--- config.mk ---
export PLATFORM = ihp-sg13g2
export DESIGN_NAME = alu_fun_dispatch
export DESIGN_NICKNAME = d
export VERILOG_FILES = /design/src/rtl/alu_fun_dispatch.sv
export SDC_FILE = /design/constraint.sdc
export NUM_CORES = 1
export LEC_CHECK = 0
export BUFFER_PORTS_ARGS = -buffer_cell sg13g2_buf_2
export CORE_AREA = 25 25 168 129
export CTS_BUF_LIST = sg13g2_buf_4 sg13g2_buf_8 sg13g2_buf_16
export DETAILED_ROUTE_END_ITERATION = 6
export DIE_AREA = 0 0 193 154
export GPL_TIMING_DRIVEN = 0
export HOLD_SLACK_MARGIN = 0.05
export PLACE_DENSITY_LB_ADDON = 0.25
export SLEW_MARGIN = 10
export SYNTH_ARGS = -nofsm -noshare
export SYNTH_HDL_FRONTEND = slang
export SYNTH_SLANG_ARGS = --single-unit
--- constraint.sdc ---
create_clock -name CLK -period 1.3 [get_ports CLK]
set_input_delay 0.13 -clock CLK [delete_from_list [all_inputs] [get_ports CLK]]
set_output_delay 0.13 -clock CLK [all_outputs]
set_load 0.05 [all_outputs]
--- src/rtl/alu_fun_dispatch.sv ---
// Sequential ALU function dispatcher: accepts one operation per handshake, pulses the selected
// unit's one-hot enable, then waits for its done or a timeout. Macro ALU_DISPATCH_CNT_EN adds OP_CNT.
module alu_fun_dispatch #(
    parameter  int FUN_W     = 2,
    parameter  int DATA_W    = 16,
    parameter  int TIMEOUT   = 15,
    parameter  int CNT_W     = 8,
    localparam int NUM_UNITS = 2 ** FUN_W
) (
    input  logic                 CLK,
    input  logic                 RST,
    input  logic                 IN_VALID,
    output logic                 IN_READY,
    input  logic [FUN_W-1:0]     ALU_FUN,
    input  logic [DATA_W-1:0]    A,
    input  logic [DATA_W-1:0]    B,
    output logic [NUM_UNITS-1:0] UNIT_EN,
    output logic [DATA_W-1:0]    OP_A,
    output logic [DATA_W-1:0]    OP_B,
    output logic [FUN_W-1:0]     FUN_Q,
    input  logic [NUM_UNITS-1:0] UNIT_DONE,
    output logic                 CMPL,
    output logic                 TIMEOUT_ERR,
    output logic                 BUSY
`ifdef ALU_DISPATCH_CNT_EN
    ,
    output logic [NUM_UNITS*CNT_W-1:0] OP_CNT
`endif
);

    localparam int TMR_W = $clog2(TIMEOUT + 1);

    if (TIMEOUT < 1 || CNT_W < 1) begin : g_bad_param
        $error("alu_fun_dispatch: TIMEOUT and CNT_W must both be >= 1");
    end

    typedef enum logic [1:0] {
        ST_IDLE  = 2'd0,
        ST_ISSUE = 2'd1,
        ST_WAIT  = 2'd2
    } state_e;

    state_e               state_q, state_d;
    logic [TMR_W-1:0]     timer_q, timer_d;
    logic [DATA_W-1:0]    op_a_q, op_a_d;
    logic [DATA_W-1:0]    op_b_q, op_b_d;
    logic [FUN_W-1:0]     fun_sel_q, fun_sel_d;
    logic [NUM_UNITS-1:0] unit_en_q, unit_en_d;
    logic                 cmpl_q, cmpl_d;
    logic                 timeout_err_q, timeout_err_d;
    logic                 busy_q, busy_d;
    logic                 sel_done;

    // Only the unit owning the operation in flight can complete it.
    assign sel_done = UNIT_DONE[fun_sel_q];

    always_comb begin
        // NOTE: every next-value signal gets a default first, so no latch is inferred.
        state_d       = state_q;
        timer_d       = timer_q;
        op_a_d        = op_a_q;
        op_b_d        = op_b_q;
        fun_sel_d     = fun_sel_q;
        unit_en_d     = '0;
        cmpl_d        = 1'b0;
        timeout_err_d = 1'b0;

        case (state_q)
            ST_IDLE: begin
                if (IN_VALID) begin
                    op_a_d    = A;
                    op_b_d    = B;
                    fun_sel_d = ALU_FUN;
                    unit_en_d = NUM_UNITS'(1) << ALU_FUN;
                    state_d   = ST_ISSUE;
                end
            end
            ST_ISSUE: begin
                timer_d = TMR_W'(TIMEOUT);
                if (sel_done) begin
                    cmpl_d  = 1'b1;
                    state_d = ST_IDLE;
                end else begin
                    state_d = ST_WAIT;
                end
            end
            ST_WAIT: begin
                // Done is checked before expiry so a last-cycle done still completes.
                if (sel_done) begin
                    cmpl_d  = 1'b1;
                    state_d = ST_IDLE;
                end else if (timer_q == TMR_W'(1)) begin
                    timeout_err_d = 1'b1;
                    state_d       = ST_IDLE;
                end else begin
                    timer_d = timer_q - TMR_W'(1);
                end
            end
            default: state_d = ST_IDLE;
        endcase

        busy_d = (state_d != ST_IDLE);
    end

    always_ff @(posedge CLK) begin
        // NOTE: sequential state is written only with non-blocking assignments.
        if (RST) begin
            state_q       <= ST_IDLE;
            timer_q       <= '0;
            op_a_q        <= '0;
            op_b_q        <= '0;
            fun_sel_q     <= '0;
            unit_en_q     <= '0;
            cmpl_q        <= 1'b0;
            timeout_err_q <= 1'b0;
            busy_q        <= 1'b0;
        end else begin
            state_q       <= state_d;
            timer_q       <= timer_d;
            op_a_q        <= op_a_d;
            op_b_q        <= op_b_d;
            fun_sel_q     <= fun_sel_d;
            unit_en_q     <= unit_en_d;
            cmpl_q        <= cmpl_d;
            timeout_err_q <= timeout_err_d;
            busy_q        <= busy_d;
        end
    end

    assign IN_READY    = (state_q == ST_IDLE);
    assign UNIT_EN     = unit_en_q;
    assign OP_A        = op_a_q;
    assign OP_B        = op_b_q;
    assign FUN_Q       = fun_sel_q;
    assign CMPL        = cmpl_q;
    assign TIMEOUT_ERR = timeout_err_q;
    assign BUSY        = busy_q;

`ifdef ALU_DISPATCH_CNT_EN
    logic [NUM_UNITS*CNT_W-1:0] op_cnt_q, op_cnt_d;

    // Counter moves on the same edge that raises CMPL; saturates rather than wrapping.
    always_comb begin
        op_cnt_d = op_cnt_q;
        for (int i = 0; i < NUM_UNITS; i++) begin
            if (cmpl_d && (fun_sel_q == FUN_W'(i)) && (op_cnt_q[i*CNT_W +: CNT_W] != '1)) begin
                op_cnt_d[i*CNT_W +: CNT_W] = op_cnt_q[i*CNT_W +: CNT_W] + CNT_W'(1);
            end
        end
    end

    always_ff @(posedge CLK) begin
        if (RST) begin
            op_cnt_q <= '0;
        end else begin
            op_cnt_q <= op_cnt_d;
        end
    end

    assign OP_CNT = op_cnt_q;
`endif

endmodule

==> results of run 1 <==
cell usage after synthesis:
cell type   n
nand2_1    73
dfrbpq_1   47
a21oi_1    37
nor2_1      9
buf_2       6
buf_1       5
inv_1       5
nor3_1      5
nor4_1      5
a221oi_1    3
buf_8       3
o21ai_1     3
and3_1      2
nand2b_1    2
or3_1       2
and2_1      1
inv_2       1
mux2_1      1
mux4_1      1
nand3b_1    1
nor3_2      1
nor4_2      1
or2_1       1
tiehi       1
routing by layer:
layer	vias up	track usage	wire length (um)
Metal4	2	0	35
Metal2	800	0.09763	4931
Metal3	12	0.07410	4318
Metal1	1013	-	-
Metal5	-	0	13
per-stage QoR:
stage,std cells,util,TNS (ns)
floorplan,262,-,0
global route,367,0.3570,0
detailed placement,357,0.3417,-0.4217
global placement,343,0.3347,0
CTS,367,0.3569,0
finish,367,0.3570,0
cell type report:
| cell class | count | share of cell area |
|---|---|---|
| sequential | 47 | 0.4436 |
| multi-input combinational | 148 | 0.2494 |
| clock inverter | 1 | 0.001048 |
| inverter | 6 | 0.006636 |
| clock buffer | 9 | 0.04087 |
| tie | 47 | 0.06567 |
| timing repair buffer | 95 | 0.1617 |
| buffer | 14 | 0.03109 |
where the power goes:
part	total [mW]	internal (mW)	switching (mW)
combinational	0.438	0.154	0.284
clock	0.880	0.511	0.369
sequential	2.09	2.06	0.0304
flip-flops by register name, summed over array words and instances, names as in the netlist:
signal	flops
timer_q	4
OP_B	16
CMPL	1
state_q	2
FUN_Q	2
BUSY	1
UNIT_EN	4
OP_A	16
TIMEOUT_ERR	1
cells by family after synthesis:
| family | share of synthesized area |
|---|---|
| AO/OA/AOI/OAI | 0.1069 |
| buffers and inverters | 0.05155 |
| flip-flops | 0.6057 |
| multiplexers | 0.01480 |
| other | 0.001909 |
| AND/OR/NAND/NOR | 0.2191 |
critical path, stage by stage, from the launching register on:
cell,delay [ns]
dfrbpq_1,0.22
nor2_1,0.12
and2_1,0.11
buf_2,0.15
buf_8,0.11
buf_1,0.17
nand2_1,0.09
a21oi_1,0.07
final timing paths:
check	startpoint	slack, ns	cells after the start	to
setup reg to reg	state_q[0]	0.14	7	OP_A[15]
hold reg to reg	OP_A[1]	0.29	2	OP_A[1]
hold / removal	ALU_FUN[1]	0.11	2	UNIT_EN[0]
setup / recovery	state_q[0]	0.14	7	OP_A[15]
==> reports/results.ini, run 1 <==
[sta]
skew_ns = 0.004655
layout_setup_ws_ns = 0.1353
drv_slew = 0
hold_viol = 0
fin_crit_sh = 0.8960
rsz0062_at_grt = no
drv_fanout = 0
timing.hold.ws_ns = 0.1071
timing.fmax_mhz = 858.6
setup_viol = 0
worst-slew-pin-transition_ns = 0.1920
slew-limit-headroom = 0.9234
min_period_ns = 1.165

[global_route]
grt_max_degree = 9
grt_overflow = 0
track_usage = 0.04241
grt_pass1_wl_um = 13410
grt_antenna_before_repair = 0
grt_pass1_vias = 1933

[cts]
insertion_delay_ns = 0.17
cts_resized = 2
numCtsBuffers = 9
clk_pin_slew_ns = 0.03
cts_tree = built
post-cts-setup-buffers = 0
cts_root_buf = buf_8
clk_path_buf_depth = 2
clock-sinks = 47
hold_buffers = 0
htree_levels = 3

[floorplanning]
nWellTaps = 0
die_area_mm2 = 0.02972
core_mm2 = 0.01455
start_util = 0.2613
fp.dieW_um = 193
die_y_um = 154
rows = 27
ioPinCount = 83

[routing]
routed_wl_um = 9299
route.detailed.drc = 0
drt_iter0_drc = 60
ant_nets = 0
viasPerCell = 4.978
wl_per_cell_um = 25.34
dr.pass1.iters = 4
dr_total_vias = 1827

[run_status]
status = finished clean

[placed_design]
port_buffers = 81
dp_hpwl_um = 7607
place_area_mm2 = 0.004971
pre_cts_ws_ns = -0.06788
gp_congestion = 0.5251

[cells_and_area]
finalNetCount = 409
n_antenna_cell = 0
multi_input_area_mm2 = 0.001295
finalInstanceArea_mm2 = 0.005195
final_cell_mix = buf_2, nand2_1, tiehi, dfrbpq_1, a21oi_1
regArea_mm2 = 0.002304
final_common_cell = buf_2
syn_to_final_growth_pct = 36.66
fillers = 980
drive_gt1_frac = 0.2861

[hold_path]
hold_path_class = in -> reg

[worst_setup_path]
start_kind = flop
cp.arrival_ns = 1.21
path_class = reg -> reg
crit_fanout = 8
worst_setup_path_end_kind = flop
required_ns = 1.35

[yosys]
syn_area_mm2 = 0.003801
ys_warn_count = 1
synthCells = 216
synth-seq-cells = 47
synth_top_area_frac = 0.6057
synth_cell_types = 24
synth_area_leaders = dfrbpq_1, nand2_1, a21oi_1
synth_top_area_cell = dfrbpq_1
seq_area_frac_synth = 0.6057
syn_area_per_cell_um2 = 17.60

[power]
total_power_mw = 3.411
vdd_drop_max_mv = 4.963
leakagePower_nw = 602.0
power_density_mw_per_mm2 = 656.6

[job]
maxCapViolations = 0

Note: power is estimated with default switching activity, not from simulation.
==> run 2, diff against run 1 <==
--- a/config.mk
+++ b/config.mk
@@ -6,14 +6,16 @@
 export NUM_CORES = 1
 export LEC_CHECK = 0
 export BUFFER_PORTS_ARGS = -buffer_cell sg13g2_buf_2
-export CORE_AREA = 25 25 168 129
+export CORE_AREA = 25 25 145 148
 export CTS_BUF_LIST = sg13g2_buf_4 sg13g2_buf_8 sg13g2_buf_16
 export DETAILED_ROUTE_END_ITERATION = 6
-export DIE_AREA = 0 0 193 154
+export DIE_AREA = 0 0 170 173
 export GPL_TIMING_DRIVEN = 0
 export HOLD_SLACK_MARGIN = 0.05
 export PLACE_DENSITY_LB_ADDON = 0.25
+export SETUP_SLACK_MARGIN = 0.05
 export SLEW_MARGIN = 10
 export SYNTH_ARGS = -nofsm -noshare
 export SYNTH_HDL_FRONTEND = slang
 export SYNTH_SLANG_ARGS = --single-unit
+export TNS_END_PERCENT = 30
==> run 2 against run 1 <==
  * Via count up 2.8%
  * Final cell count up 5.7%
  * Utilization up 2.1 points
  * Total power down 7.8%
  * Critical path depth unchanged
  * Die area down 1.0%
  * Non-clock buffer count up 21
  * Worst setup slack better by 0.032 ns
  * Sequential share of layout area down 2.2 points
  * Clock power down 34%
  * Flip-flop and latch count unchanged
  * Hold slack worse by 0.042 ns
  * Critical endpoint is now UNIT_EN[0]
==> reports/results.ini, run 2 (same netlist as run 1, synthesis figures left out) <==
[worst_setup_path]
cp_slowest_cell = dfrbpq_1
path_class = reg -> reg
cpMostUsedCell = buf_2
crit_fanout = 8  ; unchanged
crit_buf_inv = 4  ; +1
critPathMaxStageDelay_ns = 0.23  ; about the same
required_ns = 1.38  ; +0.03 ns
start_kind = flop
critPathTopFamily = buffers and inverters
worst_setup_path_end_kind = flop
path_cells = nor2_1 > nand2_1 > buf_2 > buf_2 > buf_2 > buf_2 > nor4_1
cp.arrival_ns = 1.21  ; about the same

[placed_design]
pre_cts_ws_ns = -0.02149  ; +0.04639 ns
gp_congestion = 0.5229  ; -0.42%
port_buffers = 81  ; unchanged
dp_hpwl_um = 7562  ; -0.59%

[power]
vdd_drop_max_mv = 6.115  ; +23%
power_density_mw_per_mm2 = 575.8  ; -12%
leakagePower_nw = 581.0  ; -3.5%

[global_route]
grt_pass1_vias = 1994  ; +3.2%
grt_max_degree = 9  ; unchanged
grt_antenna_before_repair = 0  ; unchanged
track_usage = 0.04410  ; +0.001689
grt_overflow = 0  ; unchanged
grt_pass1_wl_um = 14100  ; +5.2%

[sta]
slew-limit-headroom = 0.9181  ; -0.005317
skew_ns = 0.006371  ; +0.001716 ns
rsz0062_at_grt = yes
worst-slew-pin-transition_ns = 0.2054  ; +0.01333 ns
timing.fmax_mhz = 882.8  ; +2.8%
timing.hold.ws_ns = 0.06521  ; -0.04190 ns
drv_fanout = 0  ; unchanged
setup_viol = 0  ; unchanged
hold_viol = 0  ; unchanged
fin_crit_sh = 0.8714  ; -0.02457
drv_slew = 0  ; unchanged
layout_setup_ws_ns = 0.1672  ; +0.03194 ns
min_period_ns = 1.133  ; -0.03194 ns

[floorplanning]
rows = 32  ; +19%
start_util = 0.2629  ; +0.001672
core_mm2 = 0.01446  ; -0.64%
die_y_um = 173  ; +12%
nWellTaps = 0  ; unchanged
ioPinCount = 83  ; unchanged
die_area_mm2 = 0.02941  ; -1.0%
fp.dieW_um = 170  ; -12%

[cells_and_area]
n_antenna_cell = 0  ; unchanged
syn_to_final_growth_pct = 43.72
final_common_cell = buf_2
fillers = 973  ; -0.71%
drive_gt1_frac = 0.2809  ; -0.005176
final_cell_mix = buf_2, nand2_1, tiehi, dfrbpq_1, a21oi_1
finalNetCount = 430  ; +5.1%

[cts]
htree_levels = 3  ; unchanged
post-cts-setup-buffers = 0  ; unchanged
cts_root_buf = buf_4
clk_path_buf_depth = 2  ; unchanged
clk_pin_slew_ns = 0.05  ; +0.02 ns
clock-sinks = 47  ; unchanged
insertion_delay_ns = 0.23  ; +0.06 ns
numCtsBuffers = 9  ; unchanged
cts_tree = built

[routing]
wl_per_cell_um = 24.06  ; -5.1%
routed_wl_um = 9334  ; +0.38%
ant_nets = 0  ; unchanged
drt_iter0_drc = 55  ; -8.3%
route.detailed.drc = 0  ; unchanged
dr_total_vias = 1878  ; +2.8%
dr.pass1.iters = 4  ; unchanged
viasPerCell = 4.840  ; -2.8%

[job]
maxCapViolations = 0  ; unchanged

[run_status]
status = finished clean

[hold_path]
hold_path_class = in -> reg

==> run 2: cell count changes in the layout (fill, tap and decap cells not counted), sizes merged <==
cell	delta
dlygate4sd3	+21
==> run 2: layout make-up <==
cell class | count | area [um^2] | area share
Buffer | 14 | 161.5 | 0.02956
Clock buffer | 9 | 130.6 | 0.02391
Clock inverter | 1 | 5.443 | 0.0009963
Inverter | 6 | 34.47 | 0.006310
Multi-Input combinational cell | 148 | 1295 | 0.2371
Sequential cell | 47 | 2304 | 0.4218
Tie cell | 47 | 341.1 | 0.06244
Timing Repair Buffer | 116 | 1190 | 0.2179
==> run 2: metal layers <==
| layer | track usage | vias up | routed length (um) |
|---|---|---|---|
| Metal5 | 0 | - | 0 |
| Metal4 | 0 | 0 | 50 |
| Metal3 | 0.07311 | 15 | 4182 |
| Metal2 | 0.1064 | 807 | 5101 |
| Metal1 | - | 1056 | - |
==> run 2: power breakdown <==
part	internal [mW]	switching [mW]
Sequential	2.05	0.0300
Combinational	0.190	0.291
Clock	0.257	0.324
Total	2.50	0.645
==> run 2: repair_timing <==
action,in CTS,in global routing
setup endpoints to repair,22,22
resized for setup,4,3
hold buffers,11,10
hold endpoints to repair,11,10
==> run 2: worst register-to-register path, stage by stage, from the launching register on <==
cell and delay (ns):
dfrbpq_1 0.23, nor2_1 0.12, nand2_1 0.07, buf_2 0.09
buf_2 0.12, buf_2 0.11, buf_2 0.13, nor4_1 0.12
==> run 2: metrics by stage <==
step / total power [mW] / setup TNS (ns) / cell area, um^2 / util / instances
after detailed placement: 2.556 / -0.1238 / 4971 / 0.3439 / 357
after floorplan: 2.386 / 0 / 4135 / - / 262
after global routing: 3.300 / 0 / 5463 / 0.3779 / 388
final: 3.146 / 0 / 5463 / 0.3779 / 388
after CTS: 3.177 / 0 / 5294 / 0.3662 / 378
after global placement: 2.535 / 0 / 4870 / 0.3368 / 343
==> run 2: path summary, 6_finish.rpt <==
check	from	to	slack, ns	cells past startpoint
worst min register to register	OP_A[5]	OP_A[5]	0.30	2
worst min-delay path	B[4]	OP_B[4]	0.07	3
worst max-delay path	state_q[0]	UNIT_EN[0]	0.17	7
worst max register to register	state_q[0]	UNIT_EN[0]	0.17	7
==> run 3, diff against run 2 <==
--- a/config.mk
+++ b/config.mk
@@ -18,4 +18,3 @@
 export SYNTH_ARGS = -nofsm -noshare
 export SYNTH_HDL_FRONTEND = slang
 export SYNTH_SLANG_ARGS = --single-unit
-export TNS_END_PERCENT = 30
==> constraint.sdc (replaced) <==
create_clock -name CLK -period 1.5 [get_ports CLK]
set_input_delay 0.15 -clock CLK [delete_from_list [all_inputs] [get_ports CLK]]
set_output_delay 0.15 -clock CLK [all_outputs]
set_load 0.05 [all_outputs]
==> run 3 against run 2 <==
  * Flip-flop and latch count unchanged
  * Global-route usage hardly changed
  * Clock power fell by 13%
  * Register-to-register slack improved by 0.03 ns
  * Final cell count fell by 5.2%
  * Sequential share of layout area up 2.8 points
  * Fmax is 13% lower
  * Critical endpoint is now OP_B[14]
  * Worst setup slack better by 0.030 ns
  * Combinational power shrank 21%
  * Count of clock-buffer cells in the layout is the same
  * Utilization decreased by 2.3 points
==> reports/results.ini, run 3 (same netlist as run 1, synthesis figures left out) <==
[sta]
drv_slew = 0  ; unchanged
slew-limit-headroom = 0.9115  ; -0.006581
worst-slew-pin-transition_ns = 0.2219  ; +0.01650 ns
hold_viol = 0  ; unchanged
rsz0062_at_grt = no
min_period_ns = 1.303  ; +0.1701 ns
fin_crit_sh = 0.8686  ; -0.002802
timing.fmax_mhz = 767.5  ; -13%
setup_viol = 0  ; unchanged
tns_ns = 0  ; unchanged
drv_fanout = 0  ; unchanged
skew_ns = 0.004868  ; -0.001503 ns

[cts]
cts_resized = 0  ; -4
clk_path_buf_depth = 2  ; unchanged
clock-sinks = 47  ; unchanged
numCtsBuffers = 9  ; unchanged
clk_pin_slew_ns = 0.05  ; about the same
htree_levels = 3  ; unchanged
cts_root_buf = buf_4
cts_tree = built
insertion_delay_ns = 0.23  ; about the same

[worst_setup_path]
required_ns = 1.60  ; +0.22 ns
critPathTopFamily = buffers and inverters
critPathMaxStageDelay_ns = 0.27  ; +0.04 ns
r2r.worst_path.cells = 8  ; +1
path_class = reg -> reg
cp_slowest_cell = dfrbpq_1
start_kind = flop
crit_buf_inv = 4  ; unchanged
cp.arrival_ns = 1.40  ; +0.19 ns
crit_fanout = 8  ; unchanged
cp.depth = 8  ; +1
path_cells = nor2_1 > nand2_1 > buf_2 > buf_1 > buf_2 > buf_1 > nand2_1 > a21oi_1
worst_setup_path_end_kind = flop

[cells_and_area]
finalInstanceArea_mm2 = 0.005124  ; -6.2%
finalNetCount = 410  ; -4.7%
final_cell_mix = buf_2, nand2_1, dfrbpq_1, tiehi, a21oi_1
syn_to_final_growth_pct = 34.80
drive_gt1_frac = 0.2772  ; -0.003754
n_antenna_cell = 0  ; unchanged
final_util = 0.3544  ; -0.02347
fillers = 998  ; +2.6%
final_common_cell = buf_2

[routing]
wl_per_cell_um = 25.04  ; +4.1%
route.detailed.drc = 0  ; unchanged
ant_nets = 0  ; unchanged
drt_iter0_drc = 55  ; unchanged
dr.pass1.iters = 4  ; unchanged
viasPerCell = 4.905  ; +1.3%
dr_total_vias = 1805  ; -3.9%
routed_wl_um = 9213  ; -1.3%

[global_route]
grt_pass1_wl_um = 13950  ; -1.1%
grt_pass1_vias = 1961  ; -1.7%
grt_antenna_before_repair = 0  ; unchanged
grt_max_degree = 9  ; unchanged
grt_overflow = 0  ; unchanged
track_usage = 0.04390  ; -0.0001999

[floorplanning]
rows = 32  ; unchanged
nWellTaps = 0  ; unchanged
start_util = 0.2629  ; unchanged
fp.dieW_um = 170  ; unchanged
core_mm2 = 0.01446  ; unchanged
die_area_mm2 = 0.02941  ; unchanged
die_y_um = 173  ; unchanged
ioPinCount = 83  ; unchanged

[placed_design]
dp_hpwl_um = 7562  ; unchanged
place_area_mm2 = 0.004971  ; unchanged
gp_congestion = 0.5229  ; unchanged
port_buffers = 81  ; unchanged

[power]
leakagePower_nw = 593.8  ; +2.2%
power_density_mw_per_mm2 = 525.9  ; -8.7%
vdd_drop_max_mv = 5.738  ; -6.2%

[job]
maxCapViolations = 0  ; unchanged

[hold_path]
min_path_cells = 2  ; -1
hold_path_class = in -> reg

[run_status]
status = finished clean

==> run 3: metrics by stage <==
stage	power, mW	instances	hold WS (ns)	setup slack [ns]
global route	2.825	368	0.05338	0.06969
CTS	2.735	368	0.05575	0.1620
global placement	2.197	343	0.2851	0.4437
detailed placement	2.215	357	0.2893	0.1785
floorplan	2.068	262	0.2103	0.2867
finish	2.695	368	0.07422	0.1971
==> run 3: worst paths after layout <==
path	startpoint	to	slack, ns
max reg2reg	state_q[1]	OP_B[14]	0.20
min reg2reg	OP_A[5]	OP_A[5]	0.30
max	state_q[1]	OP_B[14]	0.20
min	ALU_FUN[1]	UNIT_EN[0]	0.07
==> run 3: power by group <==
group,internal (mW),switching [mW]
combinational,0.134,0.247
sequential,1.78,0.0261
clock,0.223,0.285
==> run 3: metal layers <==
layer	vias up	track usage	wire [um]
Metal3	11	0.07276	4139
Metal2	780	0.1059	5030
Metal5	-	0	0
Metal1	1014	-	-
Metal4	0	0	43
==> run 3: timing repair <==
item / in CTS / in global routing
setup buffers: 0 / 0
setup endpoints to repair: 0 / 0
hold buffers: 1 / 0
hold endpoints to repair: 1 / 0
==> run 3: area by class of cell <==
cell class / count / area, um^2 / area share
inverter: 6 / 34.47 / 0.006728
multi-input combinational: 148 / 1295 / 0.2528
buffer: 14 / 161.5 / 0.03152
tie: 47 / 341.1 / 0.06657
sequential: 47 / 2302 / 0.4494
clock buffer: 9 / 130.6 / 0.02550
clock inverter: 1 / 5.443 / 0.001062
timing repair buffer: 96 / 852.8 / 0.1664
==> run 3: worst reg2reg max path, stage delays in order, from the launching register on <==
cell and delay (ns):
dfrbpq_1 0.27, nor2_1 0.10, nand2_1 0.05, buf_2 0.09
buf_1 0.18, buf_2 0.14, buf_1 0.18, nand2_1 0.09
a21oi_1 0.08
